## config.mk

```make
export PLATFORM = ihp-sg13g2
export DESIGN_NAME = button_debouncer
export DESIGN_NICKNAME = d
export VERILOG_FILES = /design/src/rtl/button_debouncer.sv
export SDC_FILE = /design/constraint.sdc
export NUM_CORES = 1
export LEC_CHECK = 0
export ABC_CLOCK_PERIOD_IN_PS = 1300
export CAP_MARGIN = 20
export CORE_ASPECT_RATIO = 0.8
export CORE_UTILIZATION = 56
export CTS_CLUSTER_SIZE = 4
export DETAILED_ROUTE_END_ITERATION = 8
export DONT_BUFFER_PORTS = 1
export GPL_TIMING_DRIVEN = 0
export PLACE_DENSITY = 0.78
export SYNTH_ARGS = -nofsm -noshare
export SYNTH_HDL_FRONTEND = slang
export SYNTH_SLANG_ARGS = --single-unit
```

## constraint.sdc

```tcl
create_clock -name clk -period 1.3 [get_ports clk]
set_clock_uncertainty 0.05 [all_clocks]
set_input_delay 0.13 -clock clk [delete_from_list [all_inputs] [get_ports clk]]
set_output_delay 0.13 -clock clk [all_outputs]
set_load 0.005 [all_outputs]
```

## src/rtl/button_debouncer.sv

```systemverilog
// ============================================================================
// Module      : button_debouncer
// Description : Two independent push-button debouncers; each emits a
//               registered one-cycle pulse per accepted press.
// Revision    : 1.0 - initial release
// ============================================================================
`default_nettype none

module button_debouncer #(
    parameter int DEBOUNCE_CYCLES = 1000000
) (
    input  logic clk,
    input  logic reset,
    input  logic leftBtn,
    input  logic rightBtn,
    output logic leftBtnDebounce,
    output logic rightBtnDebounce
);

    localparam int CW = $clog2(DEBOUNCE_CYCLES);
    localparam logic [CW-1:0] c_CNT_MAX = CW'(DEBOUNCE_CYCLES - 1);

    typedef enum logic [1:0] {
        IDLE         = 2'd0,
        PRESS_WAIT   = 2'd1,
        HELD         = 2'd2,
        RELEASE_WAIT = 2'd3
    } state_t;

    logic [1:0] w_raw;
    logic [1:0] w_pulse;

    assign w_raw            = {rightBtn, leftBtn};
    assign leftBtnDebounce  = w_pulse[0];
    assign rightBtnDebounce = w_pulse[1];

    for (genvar g = 0; g < 2; g++) begin : g_ch
        logic          s1_q;
        logic          s2_q;
        logic [CW-1:0] cnt_q;
        logic          pulse_q;
        state_t        state_q;

        always_ff @(posedge clk or posedge reset) begin
            if (reset) begin
                s1_q    <= 1'b0;
                s2_q    <= 1'b0;
                cnt_q   <= '0;
                pulse_q <= 1'b0;
                state_q <= IDLE;
            end else begin
                s1_q    <= w_raw[g];
                s2_q    <= s1_q;
                pulse_q <= 1'b0;
                case (state_q)
                    IDLE: begin
                        if (s2_q) begin
                            state_q <= PRESS_WAIT;
                            cnt_q   <= '0;
                        end
                    end
                    PRESS_WAIT: begin
                        if (!s2_q) begin
                            state_q <= IDLE;
                            cnt_q   <= '0;
                        end else if (cnt_q == c_CNT_MAX) begin
                            state_q <= HELD;
                            pulse_q <= 1'b1;
                        end else begin
                            cnt_q <= cnt_q + CW'(1);
                        end
                    end
                    HELD: begin
                        if (!s2_q) begin
                            state_q <= RELEASE_WAIT;
                            cnt_q   <= '0;
                        end
                    end
                    RELEASE_WAIT: begin
                        // A bounce back high re-enters HELD without a new pulse
                        if (s2_q) begin
                            state_q <= HELD;
                            cnt_q   <= '0;
                        end else if (cnt_q == c_CNT_MAX) begin
                            state_q <= IDLE;
                        end else begin
                            cnt_q <= cnt_q + CW'(1);
                        end
                    end
                    default: begin
                        state_q <= IDLE;
                        cnt_q   <= '0;
                    end
                endcase
            end
        end

        assign w_pulse[g] = pulse_q;
    end

endmodule

`default_nettype wire

```

==> Yosys cells after proc, flatten, opt, wreduce, memory -nomap -nowiden <==
Cells that the tools add are included.
{ "totals": {"ff_bits": 50, "in_bits": 4, "out_inout_bits": 2, "wordCells": 66} }
{ "classes": {"n_addsub": 2, "eq_ne": 16, "muxes": 32, "reduce_logical": 6} }
{ "op_table": {"columns": ["operator", "n"], "rows": [
  ["two-way mux 20 bit", 10],
  ["case mux 20 bit (4 select lines)", 2],
  ["adder 20 x 1 -> 20 bit (second input constant)", 2],
  ["equality test 20 bit (second input constant)", 2],
  ["two-way mux 2 bit", 12],
  ["case mux 2 bit (4 select lines)", 2],
  ["inequality test 3 bit (second input constant)", 4],
  ["equality test 2 bit (second input constant)", 4],
  ["inequality test 2 bit (second input constant)", 4],
  ["AND reduction 4 bit", 2],
  ["two-way mux 1 bit", 6],
  ["equality test 2 x 1 -> 1 bit (second input constant)", 2],
  ["logical NOT 2 bit", 2],
  ["AND reduction 2 bit", 2]
]} }

==> Longest topological paths before layout <==
Gate-level depths: netlist of run 1.
{ "depth": {"ltp_word": 4, "depth_mapped": 7, "ltp_nobuf": 5} }

==> Worst setup path after synthesis of run 1 <==
No wires, ideal clock.
{ "synth_path": {"path_kind": "register to register", "start": "register g_ch[1].cnt_q[6]", "end": "register g_ch[1].cnt_q[17]", "setup_ps": 119, "arrival_ps": 1104, "required_time_ps": 1131, "slack_ps": 27, "path_stages_with_launch": 6, "path_buffers": 0, "period_less_slack_ps": 1273, "path_cell_list": "dfrbpq_1 -> nand4_1 -> nor4_2 -> nand4_1 -> a21o_1 -> a21o_1"} }
{ "synth_via": {"elab_chain_len": 4, "word_cells_on_any_way": 6, "cone_classes": "1 x add/sub; 1 x eq/ne; 4 x mux"} }
{ "synth_lines": {"columns": ["item", "line", "rtl"], "rows": [
  ["start, declared", "40", "logic [CW-1:0] cnt_q;"],
  ["start signal, assigned", "70", "cnt_q <= cnt_q + CW'(1);"],
  ["start signal, assigned", "87", "cnt_q <= cnt_q + CW'(1);"],
  ["adder 20 x 1 -> 20 bit / equality test 20 bit (equally long branches)", null, null],
  ["two-way mux 20 bit *", "66, 84", null],
  ["two-way mux 20 bit (on tied branches)", "81, 63", null],
  ["case mux 20 bit (4 select lines) *", "55", "case (state_q)"]
]} }
Every way passes the cells marked *; elsewhere a longest branch is shown, timed or not.
A chain may end at the register's enable or synchronous reset.

==> Worst setup path in the final report of run 1 <==
{ "layout_path": {"start": "register g_ch[1].cnt_q[11]", "end": "register g_ch[1].cnt_q[19]"} }
Same word-level chain as after synthesis.

==> report_table.html, run 1 <==
<table>
<tr><th>Metric</th><th>Value</th></tr>
<tr><th colspan="2">Outcome</th></tr>
<tr><td>Result of the run</td><td>completed</td></tr>
<tr><th colspan="2">Placed design</th></tr>
<tr><td>PortBufs</td><td>0</td></tr>
<tr><td>HPWL reported at the end of detailed placement</td><td>6.108 mm</td></tr>
<tr><td>Post-Place Cell Area</td><td>5049 sq um</td></tr>
<tr><td>Number of instances in the placed design</td><td>333</td></tr>
<tr><td>Weighted congestion at the end of routability-driven global placement</td><td>0.4577</td></tr>
<tr><td>Place WS</td><td>-343.3 ps</td></tr>
<tr><th colspan="2">Timing</th></tr>
<tr><td>Final hold vios</td><td>0</td></tr>
<tr><td>Final setup vio count</td><td>0</td></tr>
<tr><td>Final critical-path share of the clock period</td><td>96.17%</td></tr>
<tr><td>Worst slew pin tran</td><td>278.7 ps</td></tr>
<tr><td>Final number of max-transition violations</td><td>0</td></tr>
<tr><td>RSZ-0062 raised after global routing</td><td>true</td></tr>
<tr><td>Total Neg Setup Slack</td><td>0 ps</td></tr>
<tr><td>Maximum clock frequency</td><td>799.9 MHz</td></tr>
<tr><td>Hold WS</td><td>142.7 ps</td></tr>
<tr><td>Number of max-fanout violations in the final report</td><td>0</td></tr>
<tr><td>Headroom to the max-slew limit</td><td>88.89%</td></tr>
<tr><td>Final worst slack</td><td>49.82 ps</td></tr>
<tr><td>Post-layout min period</td><td>1250 ps</td></tr>
<tr><th colspan="2">Finish</th></tr>
<tr><td>Post-layout instance count excluding filler cells</td><td>379</td></tr>
<tr><td>Sequential cell area in the final layout</td><td>2480 sq um</td></tr>
<tr><td>Multi-input gate area</td><td>2284 sq um</td></tr>
<tr><td>Post-layout util</td><td>69.01%</td></tr>
<tr><td>Layout Cell Area excl Fill</td><td>5706 sq um</td></tr>
<tr><td>Filler cells</td><td>383</td></tr>
<tr><td>Area grow syn2layout</td><td>16.70%</td></tr>
<tr><td>Antenna diode instance count</td><td>0</td></tr>
<tr><td>Final net count</td><td>379</td></tr>
<tr><td>Share of post-route cells with drive strength above 1</td><td>19.00%</td></tr>
<tr><td>Commonest cells after routing, fill and taps aside</td><td>sg13g2_o21ai_1 (55), sg13g2_buf_1 (34), sg13g2_dfrbpq_1 (33)</td></tr>
<tr><td>Most common cell after layout, fill and taps aside</td><td>sg13g2_o21ai_1</td></tr>
<tr><th colspan="2">Hold path</th></tr>
<tr><td>Hold depth</td><td>0</td></tr>
<tr><td>Min-delay worst type</td><td>register to register</td></tr>
<tr><td>Min-Delay Endpoint</td><td>g_ch[1].s2_q$_DFF_PP0_</td></tr>
<tr><td>Worst min-delay path startpoint</td><td>g_ch[1].s1_q$_DFF_PP0_</td></tr>
<tr><th colspan="2">Clock tree</th></tr>
<tr><td>Total clock sinks</td><td>50</td></tr>
<tr><td>Clock transition time at the flip-flop clock pins of the worst setup and hold paths</td><td>50 ps</td></tr>
<tr><td>Clock tree from TritonCTS</td><td>done</td></tr>
<tr><td>Inserted Clock Buffers</td><td>9</td></tr>
<tr><td>Bufs on Longest Clock Path</td><td>2</td></tr>
<tr><td>Clock insertion delay at the later pin of the skew report</td><td>230 ps</td></tr>
<tr><td>Htree depth</td><td>3</td></tr>
<tr><td>Root Driver</td><td>sg13g2_buf_4</td></tr>
<tr><th colspan="2">Power</th></tr>
<tr><td>Total power</td><td>2.855 mW</td></tr>
<tr><td>Total power per unit cell area</td><td>500.4 nW/um^2</td></tr>
<tr><td>Standby leakage power</td><td>194.0 nW</td></tr>
<tr><td>Worst IR drop on VDD</td><td>4.462 mV</td></tr>
<tr><th colspan="2">Route</th></tr>
<tr><td>Via-per-instance ratio</td><td>6.646</td></tr>
<tr><td>Vias</td><td>2519</td></tr>
<tr><td>Iteration-0 DRC Markers</td><td>181</td></tr>
<tr><td>Final routed DRC violation total</td><td>0</td></tr>
<tr><td>Average wire per cell in the routed design</td><td>23.89 um</td></tr>
<tr><td>Antenna viol nets, final</td><td>0</td></tr>
<tr><td>Total Routed Length</td><td>9.056 mm</td></tr>
<tr><td>First drt pass iteration count</td><td>5</td></tr>
<tr><th colspan="2">Global routing</th></tr>
<tr><td>Overall routing resource usage</td><td>7.481%</td></tr>
<tr><td>Grt ovf</td><td>0</td></tr>
<tr><td>Pin count of the biggest net entering global routing</td><td>9</td></tr>
<tr><td>First-pass GRT wire length</td><td>14.16 mm</td></tr>
<tr><td>Antenna violations before repair</td><td>0</td></tr>
<tr><td>Vias in the first global route</td><td>2338</td></tr>
<tr><th colspan="2">Yosys</th></tr>
<tr><td>Part of the Yosys area used for sequential elements</td><td>50.09%</td></tr>
<tr><td>Unique masters post-synth</td><td>30</td></tr>
<tr><td>Syn nets</td><td>315</td></tr>
<tr><td>Avg Cell Area, Syn</td><td>15.72 sq um</td></tr>
<tr><td>Top cell type's share of synthesized area</td><td>50.09%</td></tr>
<tr><td>Library cell occupying the most area in the post-synthesis netlist</td><td>sg13g2_dfrbpq_1</td></tr>
<tr><td>Synth area leaders</td><td>sg13g2_dfrbpq_1 (50%), sg13g2_o21ai_1 (10%), sg13g2_nand2_1 (4.6%), sg13g2_nand4_1 (3.8%), sg13g2_a21oi_1 (3.7%)</td></tr>
<tr><td>Synth Flop Type</td><td>sg13g2_dfrbpq_1</td></tr>
<tr><td>Synthesis warning total</td><td>1</td></tr>
<tr><td>Number of synthesized register bits</td><td>50</td></tr>
<tr><td>Synthesized cell area</td><td>4890 sq um</td></tr>
<tr><td>Post-Syn Instances</td><td>311</td></tr>
<tr><th colspan="2">Floorplanning</th></tr>
<tr><td># rows</td><td>21</td></tr>
<tr><td>Starting density of the core</td><td>59.14%</td></tr>
<tr><td>Overall die height</td><td>118.6 um</td></tr>
<tr><td>Top-Level Pins</td><td>6</td></tr>
<tr><td>Horizontal die dimension</td><td>139.5 um</td></tr>
<tr><td>Taps Inserted</td><td>0</td></tr>
<tr><td>Die Footprint</td><td>16540 sq um</td></tr>
<tr><td>Core region area</td><td>8268 sq um</td></tr>
<tr><th colspan="2">Worst setup path</th></tr>
<tr><td>Cell family contributing the most delay on the critical path</td><td>simple AND/OR/NAND/NOR gates</td></tr>
<tr><td>CP arrival</td><td>1320 ps</td></tr>
<tr><td>Length in cells of the worst reg-to-reg path</td><td>6</td></tr>
<tr><td>Destination of the worst register-to-register timing path</td><td>g_ch[1].cnt_q[19]$_DFFE_PP0P_</td></tr>
<tr><td>Cell with the most instances on the worst path</td><td>sg13g2_nand4_1</td></tr>
<tr><td>Data required time at the worst endpoint</td><td>1370 ps</td></tr>
<tr><td>List of cells traversed by the critical path</td><td>nand4_1, buf_2, nor4_2, nand4_1, mux2_1, o21ai_1</td></tr>
<tr><td>Delay contributed by the slowest stage of the critical path</td><td>230 ps</td></tr>
<tr><td>Worst path slowest cell</td><td>sg13g2_dfrbpq_2</td></tr>
<tr><td>Critical path buffers and inverters</td><td>1</td></tr>
<tr><td>Flop-to-flop setup slack</td><td>50 ps</td></tr>
<tr><td>Highest net fanout along the worst path</td><td>7</td></tr>
<tr><td>Setup Crit Path Kind</td><td>register to register</td></tr>
<tr><td>RR Startpoint</td><td>g_ch[1].cnt_q[11]$_DFFE_PP0P_</td></tr>
<tr><td>Worst Setup End Kind</td><td>register</td></tr>
<tr><td>Crit path launch type</td><td>register</td></tr>
<tr><th colspan="2">Flow run</th></tr>
<tr><td>Max cap viols</td><td>0</td></tr>
</table>
-- layout make-up --
type	count	share of cell area, %
Clock buffer	9	2.289
Multi-Input combinational cell	227	40.03
Timing Repair Buffer	54	9.825
Inverter	22	2.099
Sequential cell	50	43.47
Clock inverter	6	0.5723
Buffer	11	1.717
-- sequential cells by signal, summed over array words and instances, names as in the netlist --
name,flops
g_ch.s1_q,2
g_ch.cnt_q,40
g_ch.s2_q,2
leftBtnDebounce,1
g_ch.state_q,4
rightBtnDebounce,1
-- what timing repair did --
action,CTS,global route
endpoints found under the hold margin,2,0
pin swaps,10,17
setup buffers,13,17
endpoints found under the setup margin,44,39
gates resized for setup,20,39
hold buffers,2,0
-- synthesized netlist by cell type (2+ instances only) --
| cell | n |
|---|---|
| sg13g2_nor3_2 | 3 |
| sg13g2_dfrbpq_1 | 50 |
| sg13g2_xor2_1 | 3 |
| sg13g2_buf_1 | 8 |
| sg13g2_nor4_1 | 7 |
| sg13g2_a21o_1 | 6 |
| sg13g2_a21oi_1 | 20 |
| sg13g2_nand3_1 | 15 |
| sg13g2_a22oi_1 | 2 |
| sg13g2_nor3_1 | 7 |
| sg13g2_and4_1 | 2 |
| sg13g2_nand2b_1 | 4 |
| sg13g2_xnor2_1 | 3 |
| sg13g2_or2_1 | 2 |
| sg13g2_nand3b_1 | 3 |
| sg13g2_buf_2 | 4 |
| sg13g2_mux2_1 | 5 |
| sg13g2_nand4_1 | 17 |
| sg13g2_and2_1 | 7 |
| sg13g2_nor4_2 | 2 |
| sg13g2_inv_1 | 22 |
| sg13g2_nor2b_1 | 10 |
| sg13g2_nand2_1 | 31 |
| sg13g2_a221oi_1 | 2 |
| sg13g2_o21ai_1 | 55 |
| sg13g2_or4_1 | 3 |
| sg13g2_nor2_1 | 15 |
-- how the worst max path moves through the flow --
stage                                         from                             to  slack [ps]  cells past startpoint
floorplan             g_ch[1].cnt_q[6]$_DFFE_PP0P_  g_ch[1].cnt_q[17]$_DFFE_PP0P_          30                      5
global placement                             reset  g_ch[0].cnt_q[13]$_DFFE_PP0P_        -260                      1
detailed placement  g_ch[1].state_q[1]$_DFFE_PP0P_  g_ch[1].cnt_q[13]$_DFFE_PP0P_        -340                      9
CTS                 g_ch[0].state_q[1]$_DFFE_PP0P_  g_ch[0].cnt_q[11]$_DFFE_PP0P_         0.8                      9
global route         g_ch[1].cnt_q[11]$_DFFE_PP0P_  g_ch[1].cnt_q[19]$_DFFE_PP0P_         -60                      6
finish               g_ch[1].cnt_q[11]$_DFFE_PP0P_  g_ch[1].cnt_q[19]$_DFFE_PP0P_          50                      6
-- metal layers --
metal,up-vias,global-route usage [%],wire length [um]
Metal1,1278,-,-
Metal2,1121,17.85,4138
Metal3,118,12.65,4252
Metal4,2,0.05695,645
Metal5,-,0,21
-- cell families (layout without fill, tap and decap cells) --
kind of cell | Yosys count | in the layout | share of synthesized area [%]
compound gates | 85 | 85 | 16.51
simple gates | 131 | 131 | 25.38
mux | 5 | 5 | 1.855
xor+xnor | 6 | 6 | 1.781
flops | 50 | 50 | 50.09
buf+inv | 34 | 102 | 4.379
-- where the power goes --
group | internal (mW) | total [mW] | switching, mW
logic | 0.0562 | 0.144 | 0.0882
clock network | 0.269 | 0.608 | 0.339
registers | 2.09 | 2.10 | 0.0124
total | 2.42 | 2.86 | 0.440
(Power assumes the default switching activity.)
==> inputs of run 2 (changes only) <==
--- a/config.mk
+++ b/config.mk
@@ -5,10 +5,11 @@
 export SDC_FILE = /design/constraint.sdc
 export NUM_CORES = 1
 export LEC_CHECK = 0
+export ABC_AREA = 1
 export ABC_CLOCK_PERIOD_IN_PS = 1300
-export CAP_MARGIN = 20
+export CAP_MARGIN = 15
 export CORE_ASPECT_RATIO = 0.8
-export CORE_UTILIZATION = 56
+export CORE_UTILIZATION = 55
 export CTS_CLUSTER_SIZE = 4
 export DETAILED_ROUTE_END_ITERATION = 8
 export DONT_BUFFER_PORTS = 1
==> report_table.html, run 2 <==
<table>
<tr><th>Metric</th><th>Value</th></tr>
<tr><th colspan="2">Yosys</th></tr>
<tr><td>Top-count cell post-synth</td><td>sg13g2_inv_1</td></tr>
<tr><td>Synth area leaders</td><td>sg13g2_dfrbpq_1 (55%), sg13g2_o21ai_1 (7.3%), sg13g2_inv_1 (6.8%), sg13g2_nand3_1 (5.3%), sg13g2_nand2_1 (4.6%)</td></tr>
<tr><td>Syn nets</td><td>296</td></tr>
<tr><td>Top cells by count, synth</td><td>sg13g2_inv_1 (56), sg13g2_dfrbpq_1 (50), sg13g2_o21ai_1 (36)</td></tr>
<tr><td>Number of synthesized register bits</td><td>50</td></tr>
<tr><td>Post-Syn Instances</td><td>292</td></tr>
<tr><td>Synth Flop Type</td><td>sg13g2_dfrbpq_1</td></tr>
<tr><td>Synthesized cell area</td><td>4463 sq um</td></tr>
<tr><td>Unique masters post-synth</td><td>25</td></tr>
<tr><td>Synthesis warning total</td><td>1</td></tr>
<tr><td>Library cell occupying the most area in the post-synthesis netlist</td><td>sg13g2_dfrbpq_1</td></tr>
<tr><td>Top cell type's share of synthesized area</td><td>54.88%</td></tr>
<tr><td>Avg Cell Area, Syn</td><td>15.29 sq um</td></tr>
<tr><td>Part of the Yosys area used for sequential elements</td><td>54.88%</td></tr>
<tr><th colspan="2">Floorplanning</th></tr>
<tr><td>Die Footprint</td><td>15690 sq um</td></tr>
<tr><td>Overall die height</td><td>115.6 um</td></tr>
<tr><td>Horizontal die dimension</td><td>135.7 um</td></tr>
<tr><td>Top-Level Pins</td><td>6</td></tr>
<tr><td># rows</td><td>20</td></tr>
<tr><td>Taps Inserted</td><td>0</td></tr>
<tr><td>Starting density of the core</td><td>58.85%</td></tr>
<tr><td>Core region area</td><td>7584 sq um</td></tr>
<tr><th colspan="2">Finish</th></tr>
<tr><td>Commonest cells after routing, fill and taps aside</td><td>sg13g2_buf_1 (77), sg13g2_inv_1 (51), sg13g2_dfrbpq_1 (43)</td></tr>
<tr><td>Biggest register</td><td>g_ch.cnt_q</td></tr>
<tr><td>Post-layout util</td><td>73.73%</td></tr>
<tr><td>Layout Cell Area excl Fill</td><td>5592 sq um</td></tr>
<tr><td>Number of flip-flops in the largest register</td><td>40</td></tr>
<tr><td>Area grow syn2layout</td><td>25.28%</td></tr>
<tr><td>Filler cells</td><td>326</td></tr>
<tr><td>Antenna diode instance count</td><td>0</td></tr>
<tr><td>Share of post-route cells with drive strength above 1</td><td>23.19%</td></tr>
<tr><td>Final net count</td><td>400</td></tr>
<tr><td>Registers with the most flip-flops</td><td>g_ch.cnt_q: 40 flops, g_ch.state_q: 4 flops</td></tr>
<tr><td>Most common cell after layout, fill and taps aside</td><td>sg13g2_buf_1</td></tr>
<tr><th colspan="2">Power</th></tr>
<tr><td>Standby leakage power</td><td>157.6 nW</td></tr>
<tr><td>Total power per unit cell area</td><td>508.5 nW/um^2</td></tr>
<tr><td>Total power</td><td>2.843 mW</td></tr>
<tr><td>Worst IR drop on VDD</td><td>5.413 mV</td></tr>
<tr><th colspan="2">Clock tree</th></tr>
<tr><td>Root Driver</td><td>sg13g2_buf_4</td></tr>
<tr><td>Total clock sinks</td><td>50</td></tr>
<tr><td>Clock insertion delay at the later pin of the skew report</td><td>230 ps</td></tr>
<tr><td>Htree depth</td><td>3</td></tr>
<tr><td>Clock transition time at the flip-flop clock pins of the worst setup and hold paths</td><td>50 ps</td></tr>
<tr><td>Bufs on Longest Clock Path</td><td>2</td></tr>
<tr><td>Clock tree from TritonCTS</td><td>done</td></tr>
<tr><td>Inserted Clock Buffers</td><td>9</td></tr>
<tr><th colspan="2">Timing</th></tr>
<tr><td>Final critical-path share of the clock period</td><td>134.1%</td></tr>
<tr><td>Final worst slack</td><td>-443.4 ps</td></tr>
<tr><td>Final number of max-transition violations</td><td>0</td></tr>
<tr><td>Final hold vios</td><td>0</td></tr>
<tr><td>Post-layout min period</td><td>1743 ps</td></tr>
<tr><td>RSZ-0062 raised after global routing</td><td>true</td></tr>
<tr><td>Number of max-fanout violations in the final report</td><td>0</td></tr>
<tr><td>Final setup vio count</td><td>26</td></tr>
<tr><td>Headroom to the max-slew limit</td><td>90.09%</td></tr>
<tr><td>Maximum clock frequency</td><td>573.6 MHz</td></tr>
<tr><td>Worst slew pin tran</td><td>248.4 ps</td></tr>
<tr><th colspan="2">Placed design</th></tr>
<tr><td>Weighted congestion at the end of routability-driven global placement</td><td>0.4542</td></tr>
<tr><td>Place WS</td><td>-495.1 ps</td></tr>
<tr><td>Post-Place Cell Area</td><td>4619 sq um</td></tr>
<tr><td>PortBufs</td><td>0</td></tr>
<tr><td>HPWL reported at the end of detailed placement</td><td>4.732 mm</td></tr>
<tr><th colspan="2">Route</th></tr>
<tr><td>First drt pass iteration count</td><td>4</td></tr>
<tr><td>Iteration-0 DRC Markers</td><td>137</td></tr>
<tr><td>Vias</td><td>2408</td></tr>
<tr><td>Antenna viol nets, final</td><td>0</td></tr>
<tr><td>Total Routed Length</td><td>8.810 mm</td></tr>
<tr><td>Average wire per cell in the routed design</td><td>21.97 um</td></tr>
<tr><td>Final routed DRC violation total</td><td>0</td></tr>
<tr><td>Via-per-instance ratio</td><td>6.005</td></tr>
<tr><th colspan="2">Worst setup path</th></tr>
<tr><td>Crit path launch type</td><td>register</td></tr>
<tr><td>Data required time at the worst endpoint</td><td>1360 ps</td></tr>
<tr><td>Setup Crit Path Kind</td><td>register to register</td></tr>
<tr><td>Worst Setup End Kind</td><td>register</td></tr>
<tr><td>CP arrival</td><td>1810 ps</td></tr>
<tr><td>Highest net fanout along the worst path</td><td>4</td></tr>
<tr><th colspan="2">Outcome</th></tr>
<tr><td>Result of the run</td><td>finished, violations left</td></tr>
<tr><td>Violations in the final reports</td><td>negative setup slack</td></tr>
<tr><th colspan="2">Flow run</th></tr>
<tr><td>Max cap viols</td><td>0</td></tr>
<tr><th colspan="2">Global routing</th></tr>
<tr><td>Pin count of the biggest net entering global routing</td><td>9</td></tr>
<tr><td>First-pass GRT wire length</td><td>14.84 mm</td></tr>
<tr><td>Overall routing resource usage</td><td>8.300%</td></tr>
<tr><td>Antenna violations before repair</td><td>0</td></tr>
<tr><td>Vias in the first global route</td><td>2462</td></tr>
<tr><td>Grt ovf</td><td>0</td></tr>
<tr><th colspan="2">Hold path</th></tr>
<tr><td>Min-delay worst type</td><td>register to register</td></tr>
</table>
## run 2: changes by cell type after synthesis, sizes merged, moves of 6 or more
| cell | previous run | this run |
|---|---|---|
| and2 | 7 | 1 |
| nor2 | 16 | 34 |
| o21ai | 55 | 36 |
| buf | 12 | 4 |
| a21oi | 20 | 13 |
| inv | 22 | 57 |
| nand3 | 15 | 26 |
| nor2b | 10 | 2 |
| nand4 | 17 | 3 |
## run 2: area by class of cell
class,instances,area [sq um],share of cell area [%]
Buffer,4,30.84,0.5516
Clock buffer,10,137.9,2.466
Clock inverter,6,32.66,0.5840
Inverter,57,335.7,6.003
Multi-Input combinational cell,181,1822,32.58
Sequential cell,50,2462,44.03
Timing Repair Buffer,93,771.1,13.79
## run 2: worst paths after layout
check / startpoint / endpoint / slack [ps] / cells past startpoint
worst max-delay path: g_ch[1].cnt_q[1]$_DFFE_PP0P_ / g_ch[1].cnt_q[18]$_DFFE_PP0P_ / -440 / 13
worst min-delay path: g_ch[0].s1_q$_DFF_PP0_ / g_ch[0].s2_q$_DFF_PP0_ / 150 / 0
worst max register to register: g_ch[1].cnt_q[1]$_DFFE_PP0P_ / g_ch[1].cnt_q[18]$_DFFE_PP0P_ / -440 / 13
worst min register to register: g_ch[0].s1_q$_DFF_PP0_ / g_ch[0].s2_q$_DFF_PP0_ / 150 / 0
max in group asynchronous: reset / g_ch[1].cnt_q[2]$_DFFE_PP0P_ / 740 / 3
min in group asynchronous: reset / g_ch[1].cnt_q[16]$_DFFE_PP0P_ / 310 / 3
## run 2: report_power, final
part | total (mW) | internal (mW) | switching (mW)
sequential | 2.10 | 2.09 | 0.00761
combinational | 0.117 | 0.0390 | 0.0782
clock | 0.630 | 0.278 | 0.352
total | 2.84 | 2.41 | 0.438
## run 2: cell families after synthesis
kind of cell	synth area share (%)
DFF	54.88
and+or+nand+nor	23.70
xor gates and xnor gates	3.252
buffers and inverters	7.683
AOI/OAI and AO/OA	10.49
## run 2: what timing repair did
item	4_1_cts	5_1_grt
cloned	0	0
pin swaps	27	32
hold buffers	2	0
endpoints found under the hold margin	2	0
gates resized for setup	25	35
setup buffers	110	20
setup endpoints to repair	28	45
## run 2: metrics by stage
stage	cells	hold slack, ps	TNS [ps]
2_1_floorplan	292	112.2	-1481
3_3_place_gp	292	112.4	-17590
3_5_place_dp	308	112.4	-4948
4_1_cts	425	148.7	-4717
5_1_grt	401	151.8	-8850
6_report	401	148.9	-5617
## run 2: critical path, cell delays in order, from the launching register on
cell and delay [ps]:
sg13g2_dfrbpq_2 200, sg13g2_nand2_2 70, sg13g2_nor3_2 130, sg13g2_nand4_1 190, sg13g2_nor3_2 120, sg13g2_nand3_1 150
sg13g2_nor3_2 110, sg13g2_nand3_1 110, sg13g2_buf_4 100, sg13g2_nor2_2 90, sg13g2_inv_2 60, sg13g2_nor2_2 90
sg13g2_nand3_1 90, sg13g2_a21oi_1 80
## run 2: routing by layer
layer   wire length, um  track usage, %  vias to the layer above
Metal5                0               0                        -
Metal1                -               -                     1204
Metal3             3549           12.58                      105
Metal2             4524           20.67                     1099
Metal4              736          0.7697                        0
==> inputs of run 3 (changes only) <==
--- a/config.mk
+++ b/config.mk
@@ -15,6 +15,7 @@
 export DONT_BUFFER_PORTS = 1
 export GPL_TIMING_DRIVEN = 0
 export PLACE_DENSITY = 0.78
+export SETUP_SLACK_MARGIN = 0.02
 export SYNTH_ARGS = -nofsm -noshare
 export SYNTH_HDL_FRONTEND = slang
 export SYNTH_SLANG_ARGS = --single-unit
==> report_table.html, run 3 (synthesis results as in run 2) <==
<table>
<tr><th>Metric</th><th>Value</th></tr>
<tr><th colspan="2">Outcome</th></tr>
<tr><td>Result of the run</td><td>finished, violations left</td></tr>
<tr><td>Violations in the final reports</td><td>negative setup slack</td></tr>
<tr><th colspan="2">Route</th></tr>
<tr><td>Total Routed Length</td><td>8.679 mm</td></tr>
<tr><td>Iteration-0 DRC Markers</td><td>168</td></tr>
<tr><td>First drt pass iteration count</td><td>4</td></tr>
<tr><td>Metal4 routed WL</td><td>535 um</td></tr>
<tr><td>Routed wl Metal3</td><td>3.567 mm</td></tr>
<tr><td>Average wire per cell in the routed design</td><td>21.22 um</td></tr>
<tr><td>Antenna viol nets, final</td><td>0</td></tr>
<tr><td>Vias</td><td>2415</td></tr>
<tr><td>Via-per-instance ratio</td><td>5.905</td></tr>
<tr><td>Final routed DRC violation total</td><td>0</td></tr>
<tr><td>Metal2 layer wirelength in the final routing</td><td>4.569 mm</td></tr>
<tr><th colspan="2">Worst setup path</th></tr>
<tr><td>Crit path launch type</td><td>register</td></tr>
<tr><td>Highest net fanout along the worst path</td><td>3</td></tr>
<tr><td>List of cells traversed by the critical path</td><td>nand2_2, nor3_2, nand4_1, nor3_2, nand3_1, nor3_2, nand3_1, nor2_2, nand3_1, nand2_1, nand2_1, nand2_1, nand2_1</td></tr>
<tr><td>Worst path slowest cell</td><td>sg13g2_dfrbpq_2</td></tr>
<tr><td>Data required time at the worst endpoint</td><td>1380 ps</td></tr>
<tr><td>Setup Crit Path Kind</td><td>register to register</td></tr>
<tr><td>Delay contributed by the slowest stage of the critical path</td><td>200 ps</td></tr>
<tr><td>Critical path buffers and inverters</td><td>0</td></tr>
<tr><td>Cell with the most instances on the worst path</td><td>sg13g2_nand2_1</td></tr>
<tr><td>Worst Setup End Kind</td><td>register</td></tr>
<tr><td>Cell family contributing the most delay on the critical path</td><td>simple AND/OR/NAND/NOR gates</td></tr>
<tr><td>CP arrival</td><td>1800 ps</td></tr>
<tr><th colspan="2">Clock tree</th></tr>
<tr><td>Clock insertion delay at the later pin of the skew report</td><td>240 ps</td></tr>
<tr><td>Clock transition time at the flip-flop clock pins of the worst setup and hold paths</td><td>50 ps</td></tr>
<tr><td>Htree depth</td><td>3</td></tr>
<tr><td>Clock tree from TritonCTS</td><td>done</td></tr>
<tr><td>Inserted Clock Buffers</td><td>9</td></tr>
<tr><td>Root Driver</td><td>sg13g2_buf_4</td></tr>
<tr><td>Bufs on Longest Clock Path</td><td>2</td></tr>
<tr><td>Total clock sinks</td><td>50</td></tr>
<tr><th colspan="2">Placed design</th></tr>
<tr><td>Weighted congestion at the end of routability-driven global placement</td><td>0.4559</td></tr>
<tr><td>PortBufs</td><td>0</td></tr>
<tr><td>HPWL reported at the end of detailed placement</td><td>4.839 mm</td></tr>
<tr><th colspan="2">Floorplanning</th></tr>
<tr><td>Horizontal die dimension</td><td>135.7 um</td></tr>
<tr><td>Overall die height</td><td>115.6 um</td></tr>
<tr><td>Top-Level Pins</td><td>6</td></tr>
<tr><td>Taps Inserted</td><td>0</td></tr>
<tr><td># rows</td><td>20</td></tr>
<tr><td>Starting density of the core</td><td>58.85%</td></tr>
<tr><td>Die Footprint</td><td>15690 sq um</td></tr>
<tr><td>Core region area</td><td>7584 sq um</td></tr>
<tr><th colspan="2">Power</th></tr>
<tr><td>Total power per unit cell area</td><td>502.9 nW/um^2</td></tr>
<tr><td>Worst IR drop on VDD</td><td>4.246 mV</td></tr>
<tr><td>Standby leakage power</td><td>155.4 nW</td></tr>
<tr><th colspan="2">Global routing</th></tr>
<tr><td>Grt ovf</td><td>0</td></tr>
<tr><td>First-pass GRT wire length</td><td>13.77 mm</td></tr>
<tr><td>Antenna violations before repair</td><td>0</td></tr>
<tr><td>Vias in the first global route</td><td>2383</td></tr>
<tr><td>Pin count of the biggest net entering global routing</td><td>9</td></tr>
<tr><td>Overall routing resource usage</td><td>7.756%</td></tr>
<tr><th colspan="2">Hold path</th></tr>
<tr><td>Min-delay worst type</td><td>input port to asynchronous set/reset pin</td></tr>
<tr><th colspan="2">Finish</th></tr>
<tr><td>Area grow syn2layout</td><td>26.42%</td></tr>
<tr><td>Final net count</td><td>408</td></tr>
<tr><td>Registers with the most flip-flops</td><td>g_ch.cnt_q: 40 flops, g_ch.state_q: 4 flops</td></tr>
<tr><td>Biggest register</td><td>g_ch.cnt_q</td></tr>
<tr><td>Filler cells</td><td>325</td></tr>
<tr><td>Commonest cells after routing, fill and taps aside</td><td>sg13g2_buf_1 (86), sg13g2_inv_1 (54), sg13g2_dfrbpq_1 (43)</td></tr>
<tr><td>Most common cell after layout, fill and taps aside</td><td>sg13g2_buf_1</td></tr>
<tr><td>Number of flip-flops in the largest register</td><td>40</td></tr>
<tr><td>Antenna diode instance count</td><td>0</td></tr>
<tr><td>Share of post-route cells with drive strength above 1</td><td>21.52%</td></tr>
<tr><th colspan="2">Flow run</th></tr>
<tr><td>Max cap viols</td><td>0</td></tr>
<tr><th colspan="2">Timing</th></tr>
<tr><td>Worst slew pin tran</td><td>239.3 ps</td></tr>
<tr><td>Number of max-fanout violations in the final report</td><td>0</td></tr>
<tr><td>Final worst slack</td><td>-422.5 ps</td></tr>
<tr><td>RSZ-0062 raised after global routing</td><td>true</td></tr>
<tr><td>Final critical-path share of the clock period</td><td>132.5%</td></tr>
<tr><td>Final setup vio count</td><td>22</td></tr>
<tr><td>Final hold vios</td><td>0</td></tr>
<tr><td>Total Neg Setup Slack</td><td>-5811 ps</td></tr>
<tr><td>Post-layout min period</td><td>1722 ps</td></tr>
<tr><td>Final number of max-transition violations</td><td>0</td></tr>
<tr><td>Hold WS</td><td>113.4 ps</td></tr>
<tr><td>Headroom to the max-slew limit</td><td>90.46%</td></tr>
<tr><td>Maximum clock frequency</td><td>580.6 MHz</td></tr>
</table>
[run 3: timing repair]
item / in CTS / in global routing
setup endpoints to repair: 31 / 44
hold endpoints to repair: 2 / 0
gates cloned: 0 / 0
hold buffers: 2 / 0
pin swaps: 25 / 26
setup buffers: 108 / 33
resized for setup: 20 / 38
[run 3: final timing paths]
kind	startpoint	cells past startpoint	endpoint	slack, ps
worst max register to register	g_ch[1].cnt_q[0]$_DFFE_PP0P_	13	g_ch[1].cnt_q[19]$_DFFE_PP0P_	-420
worst min-delay path	reset	2	g_ch[1].cnt_q[9]$_DFFE_PP0P_	110
worst min register to register	g_ch[0].s1_q$_DFF_PP0_	0	g_ch[0].s2_q$_DFF_PP0_	150
min in group clk	g_ch[0].s1_q$_DFF_PP0_	0	g_ch[0].s2_q$_DFF_PP0_	150
worst max-delay path	g_ch[1].cnt_q[0]$_DFFE_PP0P_	13	g_ch[1].cnt_q[19]$_DFFE_PP0P_	-420
max in group asynchronous	reset	4	g_ch[0].s1_q$_DFF_PP0_	520
[run 3: metrics by stage]
step / util [%] / setup WS [ps] / instances / total power, mW / area, sq um
2_1_floorplan: - / -215.3 / 292 / 2.183 / 4503
3_3_place_gp: 59.38 / -462.1 / 292 / 2.202 / 4503
3_5_place_dp: 60.81 / -495.2 / 307 / 2.211 / 4612
4_1_cts: 73.78 / -389.2 / 424 / 2.833 / 5596
5_1_grt: 74.40 / -578.7 / 409 / 2.924 / 5643
6_report: 74.40 / -422.5 / 409 / 2.838 / 5643
[run 3: where the power goes]
| part | total [mW] | switching [mW] | internal (mW) |
|---|---|---|---|
| combinational | 0.120 | 0.0779 | 0.0416 |
| clock | 0.621 | 0.344 | 0.278 |
| sequential | 2.10 | 0.00801 | 2.09 |
[run 3: area by class of cell]
type | count | area, sq um | share of cell area (%)
buffer | 4 | 30.84 | 0.5466
clock buffer | 10 | 137.9 | 2.444
clock inverter | 6 | 32.66 | 0.5788
inverter | 57 | 330.2 | 5.852
multi-input combinational | 181 | 1822 | 32.28
sequential | 50 | 2462 | 43.63
timing repair buffer | 101 | 827.4 | 14.66
[run 3: worst reg2reg max path: stages (launching register included)]
cell,delay (ps)
sg13g2_dfrbpq_2,200
sg13g2_nand2_2,60
sg13g2_nor3_2,110
sg13g2_nand4_1,190
sg13g2_nor3_2,140
sg13g2_nand3_1,140
sg13g2_nor3_2,110
sg13g2_nand3_1,160
sg13g2_nor2_2,140
sg13g2_nand3_1,130
sg13g2_nand2_1,60
sg13g2_nand2_1,50
sg13g2_nand2_1,40
sg13g2_nand2_1,40
[run 3: layer usage]
layer	global-route usage, %	up-vias	part of all wire, %
Metal5	0	-	0.069
Metal3	11.45	107	41
Metal1	-	1219	-
Metal4	0.6271	2	6.2
Metal2	19.78	1087	53
